===== src/rtl/cpu_control_unit_pkg.sv =====
// CPU control-stage definitions: opcodes, ALU select codes, instruction
// field layout, FSM states and the opcode decoder.
package cpu_control_unit_pkg;

  localparam int FIELD_W  = 8;
  localparam int OPC_LSB  = 24;
  localparam int DST_LSB  = 16;
  localparam int SRC1_LSB = 8;
  localparam int SRC2_LSB = 0;

  localparam logic [7:0] OP_LOADI = 8'h00;
  localparam logic [7:0] OP_MOV   = 8'h01;
  localparam logic [7:0] OP_ADD   = 8'h02;
  localparam logic [7:0] OP_SUB   = 8'h03;
  localparam logic [7:0] OP_AND   = 8'h04;
  localparam logic [7:0] OP_OR    = 8'h05;

  localparam logic [2:0] ALU_FWD = 3'b000;
  localparam logic [2:0] ALU_ADD = 3'b001;
  localparam logic [2:0] ALU_AND = 3'b010;
  localparam logic [2:0] ALU_OR  = 3'b011;

  typedef enum logic [1:0] {
    ST_IDLE = 2'd0,
    ST_EXEC = 2'd1,
    ST_WB   = 2'd2
  } state_t;

  typedef struct packed {
    logic       legal;
    logic [2:0] sel;
    logic       use_imm;  // DATA2 comes from the immediate field
    logic       negate;   // DATA2 is the two's complement of src2 (sub)
  } dec_t;

  function automatic dec_t decode(input logic [7:0] opc);
    dec_t d;
    d = '{legal: 1'b1, sel: ALU_ADD, use_imm: 1'b0, negate: 1'b0};
    case (opc)
      OP_LOADI: begin d.sel = ALU_FWD; d.use_imm = 1'b1; end
      OP_MOV:   d.sel = ALU_FWD;
      OP_ADD:   d.sel = ALU_ADD;
      OP_SUB:   begin d.sel = ALU_ADD; d.negate = 1'b1; end
      OP_AND:   d.sel = ALU_AND;
      OP_OR:    d.sel = ALU_OR;
      default:  d.legal = 1'b0;
    endcase
    return d;
  endfunction

endpackage


===== src/rtl/cpu_control_unit_reg_file.sv =====
// Architectural register file: two async operand reads, async debug read,
// one synchronous write port, synchronous clear.
module cpu_control_unit_reg_file #(
  parameter int DATA_W   = 8,
  parameter int NUM_REGS = 8,
  parameter int AW       = $clog2(NUM_REGS)
) (
  input  logic              clk,
  input  logic              rst,
  input  logic              we,
  input  logic [AW-1:0]     waddr,
  input  logic [DATA_W-1:0] wdata,
  input  logic [AW-1:0]     raddr1,
  output logic [DATA_W-1:0] rdata1,
  input  logic [AW-1:0]     raddr2,
  output logic [DATA_W-1:0] rdata2,
  input  logic [AW-1:0]     dbg_addr,
  output logic [DATA_W-1:0] dbg_data
);

  logic [DATA_W-1:0] mem [NUM_REGS];

  assign rdata1   = mem[raddr1];
  assign rdata2   = mem[raddr2];
  assign dbg_data = mem[dbg_addr];

  // Reset clears every register and takes priority over a pending write.
  always_ff @(posedge clk) begin
    if (rst) begin
      for (int i = 0; i < NUM_REGS; i++) mem[i] <= '0;
    end else if (we) begin
      mem[waddr] <= wdata;
    end
  end

endmodule


===== src/rtl/cpu_control_unit.sv =====
// Multi-cycle control/operand stage in front of the 8-bit ALU: accepts one
// instruction, drives held ALU operands, waits for settle, writes back.
module cpu_control_unit
  import cpu_control_unit_pkg::*;
#(
  parameter int DATA_W   = 8,
  parameter int NUM_REGS = 8,
  parameter int ALU_WAIT = 2
) (
  input  logic              CLK,
  input  logic              RESET,
  input  logic [31:0]       INSTR,
  input  logic              INSTR_VALID,
  output logic              INSTR_READY,
  output logic [DATA_W-1:0] ALU_DATA1,
  output logic [DATA_W-1:0] ALU_DATA2,
  output logic [2:0]        ALU_SELECT,
  input  logic [DATA_W-1:0] ALU_RESULT,
  output logic              DONE,
  output logic              ILLEGAL,
  input  logic [2:0]        DBG_ADDR,
  output logic [DATA_W-1:0] DBG_DATA
);

  localparam int AW = $clog2(NUM_REGS);
  localparam int CW = (ALU_WAIT > 1) ? $clog2(ALU_WAIT) : 1;

  state_t            state;
  logic [CW-1:0]     cnt;
  logic [AW-1:0]     dest_q;
  logic [DATA_W-1:0] result_q;
  logic [DATA_W-1:0] rdata1, rdata2, op2;
  logic [FIELD_W-1:0] opc, imm;
  logic [AW-1:0]     dst_a, src1_a, src2_a;
  logic              we;
  dec_t              dec;
  logic              unused_fields;

  assign opc    = INSTR[OPC_LSB +: FIELD_W];
  assign imm    = INSTR[SRC2_LSB +: FIELD_W];
  assign dst_a  = INSTR[DST_LSB +: AW];
  assign src1_a = INSTR[SRC1_LSB +: AW];
  assign src2_a = INSTR[SRC2_LSB +: AW];
  // Upper bits of the register fields carry no address information.
  assign unused_fields = ^{INSTR[DST_LSB+AW +: FIELD_W-AW], INSTR[SRC1_LSB+AW +: FIELD_W-AW]};

  assign INSTR_READY = (state == ST_IDLE);
  // Illegal instructions reach WB with ILLEGAL set and must not write.
  assign we = (state == ST_WB) && !ILLEGAL;

  cpu_control_unit_reg_file #(.DATA_W(DATA_W), .NUM_REGS(NUM_REGS), .AW(AW)) u_rf (
    .clk      (CLK),
    .rst      (RESET),
    .we       (we),
    .waddr    (dest_q),
    .wdata    (result_q),
    .raddr1   (src1_a),
    .rdata1   (rdata1),
    .raddr2   (src2_a),
    .rdata2   (rdata2),
    .dbg_addr (DBG_ADDR),
    .dbg_data (DBG_DATA)
  );

  // Operand mux: immediate, src2, or negated src2 so sub runs on the adder.
  always_comb begin
    dec = decode(opc);
    op2 = rdata2;
    if (dec.use_imm)     op2 = DATA_W'(imm);
    else if (dec.negate) op2 = -rdata2;
  end

  // Control FSM; ALU operands only change on a legal accept so the ALU
  // never sees glitches between instructions.
  always_ff @(posedge CLK) begin
    if (RESET) begin
      state      <= ST_IDLE;
      cnt        <= '0;
      dest_q     <= '0;
      result_q   <= '0;
      ALU_DATA1  <= '0;
      ALU_DATA2  <= '0;
      ALU_SELECT <= ALU_FWD;
      DONE       <= 1'b0;
      ILLEGAL    <= 1'b0;
    end else begin
      case (state)
        ST_IDLE: begin
          DONE    <= 1'b0;
          ILLEGAL <= 1'b0;
          if (INSTR_VALID) begin
            dest_q <= dst_a;
            if (dec.legal) begin
              ALU_DATA1  <= rdata1;
              ALU_DATA2  <= op2;
              ALU_SELECT <= dec.sel;
              cnt        <= CW'(ALU_WAIT - 1);
              state      <= ST_EXEC;
            end else begin
              DONE    <= 1'b1;
              ILLEGAL <= 1'b1;
              state   <= ST_WB;
            end
          end
        end
        ST_EXEC: begin
          if (cnt == '0) begin
            result_q <= ALU_RESULT;
            DONE     <= 1'b1;
            state    <= ST_WB;
          end else begin
            cnt <= cnt - 1'b1;
          end
        end
        ST_WB: begin
          DONE    <= 1'b0;
          ILLEGAL <= 1'b0;
          state   <= ST_IDLE;
        end
        default: state <= ST_IDLE;
      endcase
    end
  end

endmodule


===== config.mk =====
export PLATFORM = ihp-sg13g2
export DESIGN_NAME = cpu_control_unit
export DESIGN_NICKNAME = d
export VERILOG_FILES = /design/src/rtl/cpu_control_unit_pkg.sv /design/src/rtl/cpu_control_unit_reg_file.sv /design/src/rtl/cpu_control_unit.sv
export SDC_FILE = /design/constraint.sdc
export NUM_CORES = 1
export LEC_CHECK = 0
export BUFFER_PORTS_ARGS = -buffer_cell sg13g2_buf_2
export CAP_MARGIN = 10
export CORE_ASPECT_RATIO = 1.1
export CORE_MARGIN = 25
export CORE_UTILIZATION = 55
export CTS_BUF_LIST = sg13g2_buf_4
export CTS_CLUSTER_SIZE = 4
export DETAILED_ROUTE_END_ITERATION = 6
export PLACE_DENSITY = 0.77
export SYNTH_ARGS = -nofsm -noshare
export SYNTH_HDL_FRONTEND = slang
export SYNTH_SLANG_ARGS = --single-unit

===== constraint.sdc =====
create_clock -name CLK -period 1.65 [get_ports CLK]
set_input_delay 0.2475 -clock CLK [delete_from_list [all_inputs] [get_ports CLK]]
set_output_delay 0.2475 -clock CLK [all_outputs]
set_load 0.02 [all_outputs]

==> impl_metrics.env, run 1 <==
export IMPL_cts_inserted_buffers=17
export IMPL_cts_sinks=98
export IMPL_fp_coreArea_um2=19100
export IMPL_p_sw_w=0.0007084
export IMPL_synthDistinctLibCells=32
export IMPL_cp_top_family="simple AND/OR/NAND/NOR gates"
export IMPL_syn_area_um2=10780
export IMPL_ioPinCount=76
export IMPL_detail_route_wl_per_cell_um=28.50
export IMPL_power_switching_fraction=0.1572
export IMPL_share_comb_of_total_power=0.074
export IMPL_timing_critical_path_cells="inv_1 -> nor4_2 -> nand2b_1 -> nor3_2 -> buf_2 -> nand2_1 -> o21ai_1"
export IMPL_ant_nets=0
export IMPL_timing_max_slew_rel_slack=0.8492
export IMPL_clk_root_buffer_cell="sg13g2_buf_4"
export IMPL_first_global_vias=4711
export IMPL_drc=0
export IMPL_critPathSlowestCell="sg13g2_nor3_2"
export IMPL_post_cts_setup_buffer_count=0
export IMPL_critical_path_buf_inv_count=2
export IMPL_n_antenna_cell=0
export IMPL_grtUsageTotal=0.08129
export IMPL_maximum_number_of_pins_on_one_net_before_global_route_repair=17
export IMPL_final_hold_worst_slack_ns=0.1150
export IMPL_final_cell_mix="sg13g2_dfrbpq_1, sg13g2_tiehi, sg13g2_nand2_1"
export IMPL_timing_critical_path_slowest_cell_delay_ns=0.28
export IMPL_detailedPlace_worstSlack_ns=-0.02910
export IMPL_leakagePower_nw=477.0
export IMPL_detail_route_vias_per_cell=6.203
export IMPL_yosys_warnings=1
export IMPL_die_area_um2=36120
export IMPL_use_metal4=0.001600
export IMPL_post_synth_cell_area_avg_um2=19.50
export IMPL_number_of_vias_after_detailed_routing=4640
export IMPL_numPortBuffers=64
export IMPL_globalplace_congestion=0.5544
export IMPL_intPower_w=0.003797
export IMPL_timing_hold_violations_final=0
export IMPL_grt_busiest_layer="Metal2"
export IMPL_violated_checks="max-fanout violations"
export IMPL_setup_repair_after_global_routing_missed_its_margin="no"
export IMPL_ctsResizeCount=0
export IMPL_timing_critical_path_to_type="register"
export IMPL_report_final_slew_viol_count=0
export IMPL_grt_remaining_overflow=0
export IMPL_clk_insertion_delay_late_ns=0.30
export IMPL_final_cells=748
export IMPL_critPathMaxFanout=8
export IMPL_cp_arrival_ns=1.59
export IMPL_grt_util_metal3=0.1201
export IMPL_hold_class="in2reg"
export IMPL_die_h_um=196.8
export IMPL_grt_use_metal2=0.2138
export IMPL_drt_first_pass_iters=5
export IMPL_start_kind="register"
export IMPL_vdd_ir_drop_max_v=0.007246
export IMPL_detailedPlacementHpwl_um=16770
export IMPL_placed_cells=717
export IMPL_final_setup_worst_slack_ns=0.2276
export IMPL_clock_tree_from_tritoncts="done"
export IMPL_nWellTaps=0
export IMPL_grt_pass1_wl_um=33330
export IMPL_min_period_over_period=0.8620
export IMPL_drive_above_1_share=0.1511
export IMPL_register_clock_pin_slew_on_the_reported_worst_setup_and_hold_paths_ns=0.05
export IMPL_drv_max_cap_violation_count=0
export IMPL_yosysSeqAreaShare=0.4453
export IMPL_maximum_clock_frequency_mhz=703.0
export IMPL_min_cycle_time_layout_ns=1.422
export IMPL_cts_htree_levels=4
export IMPL_power_per_cell_area_nw_per_um2=364.1
export IMPL_netlist_instances=553
export IMPL_clock_skew_final_ns=0.009602
export IMPL_synth_ff_latch_count=98
export IMPL_initial_core_util=0.5645
export IMPL_layout_core_utilization=0.6480
export IMPL_power_frac_clock=0.211
export IMPL_crit_type="reg2reg"
export IMPL_detailedRoute_firstIterationViolations=310
export IMPL_power_frac_seq=0.715
export IMPL_setup_violations_final=0
export IMPL_worstPathRequired_ns=1.82
export IMPL_placement_rows=38
export IMPL_die_w_um=183.5
export IMPL_run_status="finished, violations left"
export IMPL_grt_antenna_before_repair=0
export IMPL_hold_fix_buffer_count_after_cts=0
export IMPL_max_fanout_violation_count=1
export IMPL_clockBufferDepth=2
export IMPL_routed_wl_um=21320
export IMPL_synthToLayoutAreaGrowth_pct=14.79
export IMPL_num_nets_final=782
export IMPL_worst_slew_pin_tran_ns=0.3781
==> stage by stage <==
stage	total power, W	area, um2	TNS [ns]
floorplan	0.003530	11490	0
global placement	0.003594	12050	-0.005336
detailed placement	0.003599	12050	-0.06194
CTS	0.004528	12380	0
global route	0.004642	12380	0
finish	0.004506	12380	0
==> Yosys cell counts (all sizes together) <==
| cell type | instances | share of area |
|---|---|---|
| nand3b | 1 | 0.0012 |
| dfrbpq | 98 | 0.45 |
| nand2 | 98 | 0.066 |
| tielo | 1 | 0.00067 |
| nor3 | 18 | 0.019 |
| nor2 | 27 | 0.019 |
| tiehi | 1 | 0.00067 |
| nand2b | 3 | 0.0025 |
| nor2b | 32 | 0.027 |
| and2 | 4 | 0.0034 |
| a21o | 2 | 0.0024 |
| nand3 | 9 | 0.0076 |
| or2 | 2 | 0.0017 |
| a21oi | 29 | 0.025 |
| a221oi | 2 | 0.0027 |
| mux2 | 58 | 0.098 |
| o21ai | 44 | 0.037 |
| nor4 | 3 | 0.0061 |
| mux4 | 48 | 0.17 |
| and3 | 3 | 0.0035 |
| buf | 55 | 0.048 |
| inv | 7 | 0.0035 |
| xnor2 | 3 | 0.0040 |
| or3 | 3 | 0.0035 |
| or4 | 2 | 0.0027 |
==> area by class of cell <==
type,instances,area [um2]
Inverter,7,38.10
Timing Repair Buffer,122,1083
Clock inverter,14,76.20
Sequential cell,98,4801
Multi-Input combinational cell,391,5412
Tie cell,99,718.5
Clock buffer,17,246.8
Fill cell,954,6722
==> metal layers <==
layer   share of wire  vias up  routed length (um)
Metal1              -     2364                   -
Metal2           0.55     2121               11710
Metal5              0        -                   0
Metal4          0.041        0                 865
Metal3           0.41      155                8739
==> power groups by stage <==
stage	Combinational [W]	Clock (W)	Sequential [W]
final	0.000335	0.000952	0.00322
after global routing	0.000357	0.00107	0.00321
after global placement	0.000326	0	0.00327
after detailed placement	0.000331	0	0.00327
after floorplan	0.000262	0	0.00327
after CTS	0.000331	0.000978	0.00322
==> cells by family (layout without fill, tap and decap cells) <==
logic type	Yosys count	in the layout	synth area share
simple gates	205	205	0.1624
mux	106	106	0.2681
flops	98	98	0.4453
compound gates	77	77	0.06749
buf+inv	62	160	0.05133
xor+xnor	3	3	0.004039
other cells	2	99	0.001346
==> flip-flops by register name, summed over array words and instances (netlist names) <==
name / count
cnt: 1
ALU_DATA1: 8
dest_q: 3
ILLEGAL: 1
DONE: 1
ALU_SELECT: 2
ALU_DATA2: 8
u_rf.mem: 64
result_q: 8
state: 2
==> worst reg2reg max path, stage by stage, from the launching register on <==
cell,delay [ns]
sg13g2_dfrbpq_1,0.21
sg13g2_inv_1,0.08
sg13g2_nor4_2,0.17
sg13g2_nand2b_1,0.21
sg13g2_nor3_2,0.28
sg13g2_buf_2,0.22
sg13g2_nand2_1,0.08
sg13g2_o21ai_1,0.06
==> path summary, 6_finish.rpt <==
| kind | startpoint | end | slack (ns) | cells past startpoint |
|---|---|---|---|---|
| max reg2reg | state[1] | u_rf.mem[0][1] | 0.23 | 7 |
| min | ALU_RESULT[1] | result_q[1] | 0.11 | 3 |
| min reg2reg | result_q[4] | result_q[4] | 0.30 | 2 |
| max | state[1] | u_rf.mem[0][1] | 0.23 | 7 |
No activity file was read; power rests on OpenSTA's default activity.
==> run 2, diff against run 1 <==
Settings changed: SYNTH_HIERARCHICAL from default to 1.
==> run 2 against run 1 <==
Combinational power grew 6.9%. Final cell count shrank 1.6%. Die area is 2.8% higher. Clock-buffer cell count unchanged. Sequential power about the same. Critical path depth up 1. The flow still finishes with violations (max-fanout violations).
==> impl_metrics.env, run 2 <==
export IMPL_netlist_top_cell_by_area="sg13g2_dfrbpq_1"
export IMPL_vdd_ir_drop_max_v=0.003821
export IMPL_cts_sinks=98
export IMPL_worstPathRequired_ns=1.83
export IMPL_largest_reg_flops=64
export IMPL_cp_arrival_ns=1.60
export IMPL_worstHoldStart="INSTR[18]"
export IMPL_number_of_vias_after_detailed_routing=4504
export IMPL_run_status="finished, violations left"
export IMPL_num_nets_final=770
export IMPL_die_w_um=186.0
export IMPL_critPathSlowestCell="sg13g2_dfrbpq_1"
export IMPL_timing_critical_path_cells="mux4_1 -> mux2_1 -> buf_1 -> a21oi_1 -> nand2b_1 -> a221oi_1 -> mux2_1 -> nor2b_1"
export IMPL_critPathMaxFanout=5
export IMPL_maximum_number_of_pins_on_one_net_before_global_route_repair=17
export IMPL_worstReg2RegEnd="ALU_DATA2[1]"
export IMPL_drive_above_1_share=0.1726
export IMPL_synth_compound_gate_area_share=0.04895
export IMPL_initial_core_util=0.5609
export IMPL_hold_depth=3
export IMPL_timing_critical_path_slowest_cell_delay_ns=0.24
export IMPL_cts_htree_levels=4
export IMPL_max_fanout_violation_count=1
export IMPL_r2r_worst_path_cells=8
export IMPL_synth_xor_xnor_area_share=0.001297
export IMPL_post_synth_cell_area_avg_um2=20.96
export IMPL_timing_critical_path_to_type="register"
export IMPL_postSynth_topFlopCell="sg13g2_dfrbpq_1"
export IMPL_grt_remaining_overflow=0
export IMPL_cts_inserted_buffers=17
export IMPL_drt_first_pass_iters=4
export IMPL_detail_route_vias_per_cell=6.120
export IMPL_violated_checks="max-fanout violations"
export IMPL_clockBufferDepth=2
export IMPL_final_cell_mix="sg13g2_dfrbpq_1, sg13g2_tiehi, sg13g2_mux2_1"
export IMPL_synthDistinctLibCells=36
export IMPL_setup_repair_after_global_routing_missed_its_margin="no"
export IMPL_final_cells=736
export IMPL_netlist_instances=534
export IMPL_grt_antenna_before_repair=0
export IMPL_yosysSeqAreaShare=0.4289
export IMPL_nWellTaps=0
export IMPL_timing_hold_violations_final=0
export IMPL_hold_class="in2reg"
export IMPL_metal4_length_um=722
export IMPL_routed_wl_um=21650
export IMPL_synth_mux_area_frac=0.3109
export IMPL_register_clock_pin_slew_on_the_reported_worst_setup_and_hold_paths_ns=0.05
export IMPL_ant_nets=0
export IMPL_setup_violations_final=0
export IMPL_area_fraction_in_and_or_nand_and_nor_cells_after_synthesis=0.1533
export IMPL_fp_coreArea_um2=19950
export IMPL_yosys_warnings=4
export IMPL_grt_pass1_wl_um=33140
export IMPL_worstReg2RegStart="u_rf/mem[7][0]"
export IMPL_drv_max_cap_violation_count=0
export IMPL_min_period_over_period=0.8631
export IMPL_timing_hold_worst_endpoint="dest_q[2]"
export IMPL_synth_comb_area_leader="multiplexers"
export IMPL_clk_insertion_delay_late_ns=0.30
export IMPL_post_cts_setup_buffer_count=0
export IMPL_routedLengthmetal2_um=12180
export IMPL_drc=0
export IMPL_numPortBuffers=64
export IMPL_max_flop_register="u_rf/mem"
export IMPL_power_per_cell_area_nw_per_um2=355.5
export IMPL_stdcell_area_um2=12730
export IMPL_first_global_vias=4656
export IMPL_syn_area_um2=11190
export IMPL_share_of_the_synthesized_area_in_the_top_cell_type=0.4289
export IMPL_synthToLayoutAreaGrowth_pct=13.76
export IMPL_detailedPlacementHpwl_um=16860
export IMPL_final_hold_worst_slack_ns=0.1163
export IMPL_placement_rows=39
export IMPL_maximum_clock_frequency_mhz=702.2
export IMPL_netlist_top_cells_count="sg13g2_dfrbpq_1, sg13g2_mux2_1, sg13g2_nor2b_1"
export IMPL_post_synth_top_count_cell="sg13g2_dfrbpq_1"
export IMPL_die_h_um=199.6
export IMPL_grtUsageTotal=0.07974
export IMPL_ioPinCount=76
export IMPL_clock_skew_final_ns=0.007798
export IMPL_fin_setup_tns_ns=0
export IMPL_postPlaceCellArea_um2=12410
export IMPL_detailedPlace_worstSlack_ns=-0.004491
export IMPL_hold_fix_buffer_count_after_cts=0
export IMPL_crit_path_frequent_cell="sg13g2_mux2_1"
export IMPL_leakagePower_nw=510.6
export IMPL_crit_type="reg2reg"
export IMPL_timing_max_slew_rel_slack=0.8767
export IMPL_clock_tree_from_tritoncts="done"
export IMPL_detail_route_wl_per_cell_um=29.41
export IMPL_start_kind="register"
export IMPL_worst_slew_pin_tran_ns=0.3092
export IMPL_report_final_slew_viol_count=0
export IMPL_dr_wl_metal3_um=8739
export IMPL_n_antenna_cell=0
export IMPL_die_area_um2=37130
export IMPL_ctsResizeCount=0
export IMPL_detailedRoute_firstIterationViolations=272
export IMPL_min_cycle_time_layout_ns=1.424
export IMPL_setup_reg_to_reg_worst_slack_ns=0.23
export IMPL_placed_cells=705
export IMPL_num_fill_cells=985
export IMPL_clk_root_buffer_cell="sg13g2_buf_4"
export IMPL_globalplace_congestion=0.5595
export IMPL_final_setup_worst_slack_ns=0.2259
export IMPL_synth_area_leaders="sg13g2_dfrbpq_1, sg13g2_mux4_1, sg13g2_mux2_1, sg13g2_nor2b_1, sg13g2_nand2_1"
export IMPL_synth_ff_latch_count=98
-- run 2: cell count changes in the layout (fill, tap and decap cells not counted), sizes merged, moves of 5 or more --
cell    change
nand3       -5
nor2       -10
a21oi       +7
o21ai      -38
nand2      -49
mux2       +33
nor2b      +38
nand2b      +7
-- run 2: logic make-up after synthesis --
| group | count (synthesis) |
|---|---|
| AO/OA/AOI/OAI | 51 |
| XOR/XNOR | 1 |
| buffers and inverters | 57 |
| flip-flops | 98 |
| multiplexers | 139 |
| other | 3 |
| AND/OR/NAND/NOR | 185 |
-- run 2: per-stage QoR --
stage                       util  power (W)
after floorplan                -   0.003541
after global placement    0.6219   0.003610
after detailed placement  0.6219   0.003617
after CTS                 0.6381   0.004550
after global routing      0.6381   0.004662
final                     0.6381   0.004527
-- run 2: layout make-up --
type	instances	area, um2	area share
repair buffers	124	1089	0.08549
flip-flops and latches	98	4801	0.3770
clock inverters	14	76.20	0.005985
multi-input cells	376	5759	0.4523
inverters	8	43.55	0.003420
clock buffers	17	246.8	0.01938
tie cells	99	718.5	0.05643
-- run 2: power by group --
group / switching [W] / internal, W
clock: 0.000548 / 0.000403
sequential: 0.00000762 / 0.00321
combinational: 0.000165 / 0.000194
-- run 2: worst max path at each step --
| stage | startpoint | to | slack [ns] | cells past startpoint |
|---|---|---|---|---|
| 6_report | u_rf/mem[7][0] | ALU_DATA2[1] | 0.23 | 8 |
| 5_1_grt | u_rf/mem[7][1] | ALU_DATA2[5] | 0.16 | 7 |
| 4_1_cts | u_rf/mem[3][0] | ALU_DATA2[5] | 0.26 | 7 |
| 3_5_place_dp | INSTR[2] | ALU_DATA2[5] | -0.004 | 9 |
| 3_3_place_gp | INSTR[2] | ALU_DATA2[5] | 0.03 | 9 |
| 2_1_floorplan | INSTR[2] | ALU_DATA2[5] | 0.04 | 9 |
-- run 2: per-layer routing --
layer   GRT usage  up-vias  part of all wire
Metal1          -     2335                 -
Metal5          0        -                 0
Metal4   0.001580        0             0.033
Metal3     0.1123      112              0.40
Metal2     0.2168     2057              0.56
-- run 2: critical path: cells and delay by family, from the launching register on --
family,cells,cell delay (ns)
multiplexers,3,0.48
flip-flops,1,0.24
AO/OA/AOI/OAI,2,0.27
AND/OR/NAND/NOR,2,0.17
buffers and inverters,1,0.14
==> run 3, diff against run 2 <==
Settings changed: GPL_TIMING_DRIVEN from default to 0.
==> run 3 against run 2 <==
The run still ends with max-fanout violations unresolved. Clock skew grew 0.0010 ns. Die area unchanged. Critical path depth grew 3. Critical path type is now in2reg. First-iteration DRC count grew 15%. Global-route usage is 0.93 points higher. Register-to-register slack lost 0.07 ns.
==> impl_metrics.env, run 3 (synthesis gave the netlist of run 2 again) <==
export IMPL_fp_coreArea_um2=19950
export IMPL_min_cycle_time_layout_ns=1.557
export IMPL_crit_type="in2reg"
export IMPL_timing_critical_path_to_type="register"
export IMPL_stdcell_area_um2=12950
export IMPL_num_nets_final=777
export IMPL_die_area_um2=37130
export IMPL_critPathSlowestCell="sg13g2_mux4_1"
export IMPL_detail_route_vias_per_cell=6.311
export IMPL_cp_arrival_ns=1.76
export IMPL_number_of_vias_after_detailed_routing=4689
export IMPL_placement_rows=39
export IMPL_n_antenna_cell=0
export IMPL_detail_route_wl_per_cell_um=32.55
export IMPL_max_flop_register="u_rf/mem"
export IMPL_die_h_um=199.6
export IMPL_worstPathRequired_ns=1.85
export IMPL_numPortBuffers=57
export IMPL_worst_slew_pin_tran_ns=0.4839
export IMPL_clk_insertion_delay_late_ns=0.31
export IMPL_clock_tree_from_tritoncts="done"
export IMPL_synthToLayoutAreaGrowth_pct=15.72
export IMPL_leakagePower_nw=510.6
export IMPL_timing_hold_violations_final=0
export IMPL_register_clock_pin_slew_on_the_reported_worst_setup_and_hold_paths_ns=0.06
export IMPL_hold_class="in2reg"
export IMPL_violated_checks="max-fanout violations"
export IMPL_hold_fix_buffer_count_after_cts=0
export IMPL_clk_root_buffer_cell="sg13g2_buf_4"
export IMPL_run_status="finished, violations left"
export IMPL_grtUsageTotal=0.08899
export IMPL_design_power_total_w=0.004571
export IMPL_setup_repair_after_global_routing_missed_its_margin="no"
export IMPL_report_final_slew_viol_count=0
export IMPL_cp_top_family="multiplexers"
export IMPL_cts_inserted_buffers=17
export IMPL_final_cell_mix="sg13g2_dfrbpq_1, sg13g2_tiehi, sg13g2_mux2_1"
export IMPL_detailedRoute_firstIterationViolations=312
export IMPL_drv_max_cap_violation_count=0
export IMPL_drc=0
export IMPL_timing_max_slew_rel_slack=0.8070
export IMPL_maximum_clock_frequency_mhz=642.2
export IMPL_critPathMaxFanout=8
export IMPL_final_setup_worst_slack_ns=0.09275
export IMPL_setup_violations_final=0
export IMPL_die_w_um=186.0
export IMPL_max_fanout_violation_count=1
export IMPL_ioPinCount=76
export IMPL_clockBufferDepth=2
export IMPL_timing_critical_path_slowest_cell_delay_ns=0.25
export IMPL_ant_nets=0
export IMPL_maximum_number_of_pins_on_one_net_before_global_route_repair=17
export IMPL_detailedPlacementHpwl_um=18600
export IMPL_final_cells=743
export IMPL_postPlaceCellArea_um2=12590
export IMPL_min_period_over_period=0.9438
export IMPL_drt_first_pass_iters=5
export IMPL_first_global_vias=4817
export IMPL_largest_reg_flops=64
export IMPL_detailedPlace_worstSlack_ns=-0.7342
export IMPL_critical_path_buf_inv_count=4
export IMPL_timing_critical_path_cells="buf_2 -> buf_8 -> buf_8 -> buf_8 -> mux4_1 -> mux2_1 -> nor4_2 -> nand2_1 -> o21ai_1 -> xor2_1 -> o21ai_1"
export IMPL_power_per_cell_area_nw_per_um2=352.9
export IMPL_initial_core_util=0.5609
export IMPL_grt_antenna_before_repair=0
export IMPL_drive_above_1_share=0.1803
export IMPL_clock_skew_final_ns=0.008839
export IMPL_globalplace_congestion=0.5602
export IMPL_grt_remaining_overflow=0
export IMPL_crit_path_frequent_cell="sg13g2_buf_8"
export IMPL_grt_pass1_wl_um=35900
export IMPL_start_kind="input pin"
export IMPL_cts_htree_levels=4
export IMPL_routed_wl_um=24180
export IMPL_cts_sinks=98
export IMPL_nWellTaps=0
export IMPL_placed_cells=712
export IMPL_vdd_ir_drop_max_v=0.01404
run 3: cell types whose count changed in the layout (fill, tap and decap cells not counted):
| cell | change |
|---|---|
| sg13g2_buf_2 | -14 |
| sg13g2_buf_4 | +14 |
| sg13g2_buf_8 | +5 |
| sg13g2_mux2_1 | -2 |
| sg13g2_mux2_2 | +2 |
| sg13g2_buf_1 | +1 |
| sg13g2_dlygate4sd1_1 | +1 |
run 3: final timing paths:
check,startpoint,endpoint,slack [ns],cells past startpoint
max reg2reg,u_rf/mem[3][0],ALU_DATA2[7],0.16,7
min reg2reg,result_q[7],result_q[7],0.31,2
max,INSTR[2],ALU_DATA2[7],0.09,11
min,ALU_RESULT[6],result_q[6],0.11,3
run 3: per-layer routing:
layer,wire length (um),vias to the layer above,part of all wire,track usage
Metal2,13160,2158,0.54,0.2346
Metal5,23,-,0.00095,0
Metal4,1198,4,0.050,0.003525
Metal3,9803,173,0.41,0.1296
Metal1,-,2354,-,-
run 3: final cells by class:
cell class / instances / area, um2
flip-flops and latches: 98 / 4801
tie cells: 99 / 718.5
repair buffers: 83 / 731.2
inverters: 8 / 43.55
plain buffers: 48 / 573.4
clock buffers: 17 / 246.8
clock inverters: 14 / 76.20
fillers: 942 / 7002
multi-input cells: 376 / 5763
run 3: what timing repair did:
| item | 4_1_cts | 5_1_grt |
|---|---|---|
| setup buffers | 0 | 1 |
| pin swaps | 1 | 1 |
| setup endpoints to repair | 13 | 4 |
| resized for setup | 8 | 2 |
run 3: stage by stage:
stage / utilization / setup TNS, ns / hold WS, ns
6_report: 0.6491 / 0 / 0.1101
5_1_grt: 0.6491 / 0 / 0.07233
4_1_cts: 0.6485 / 0 / 0.09920
3_5_place_dp: 0.6308 / -4.565 / 0.2955
3_3_place_gp: 0.6217 / -1.091 / 0.2887
2_1_floorplan: - / 0 / 0.2755
run 3: worst min-delay path: stages:
cell	delay, ns
sg13g2_buf_2	0.06
sg13g2_nand2_1	0.03
sg13g2_a21oi_1	0.05
run 3: power by group:
| group | internal (W) | switching (W) |
|---|---|---|
| clock network | 0.000403 | 0.000565 |
| registers | 0.00321 | 0.00000741 |
| logic | 0.000207 | 0.000179 |
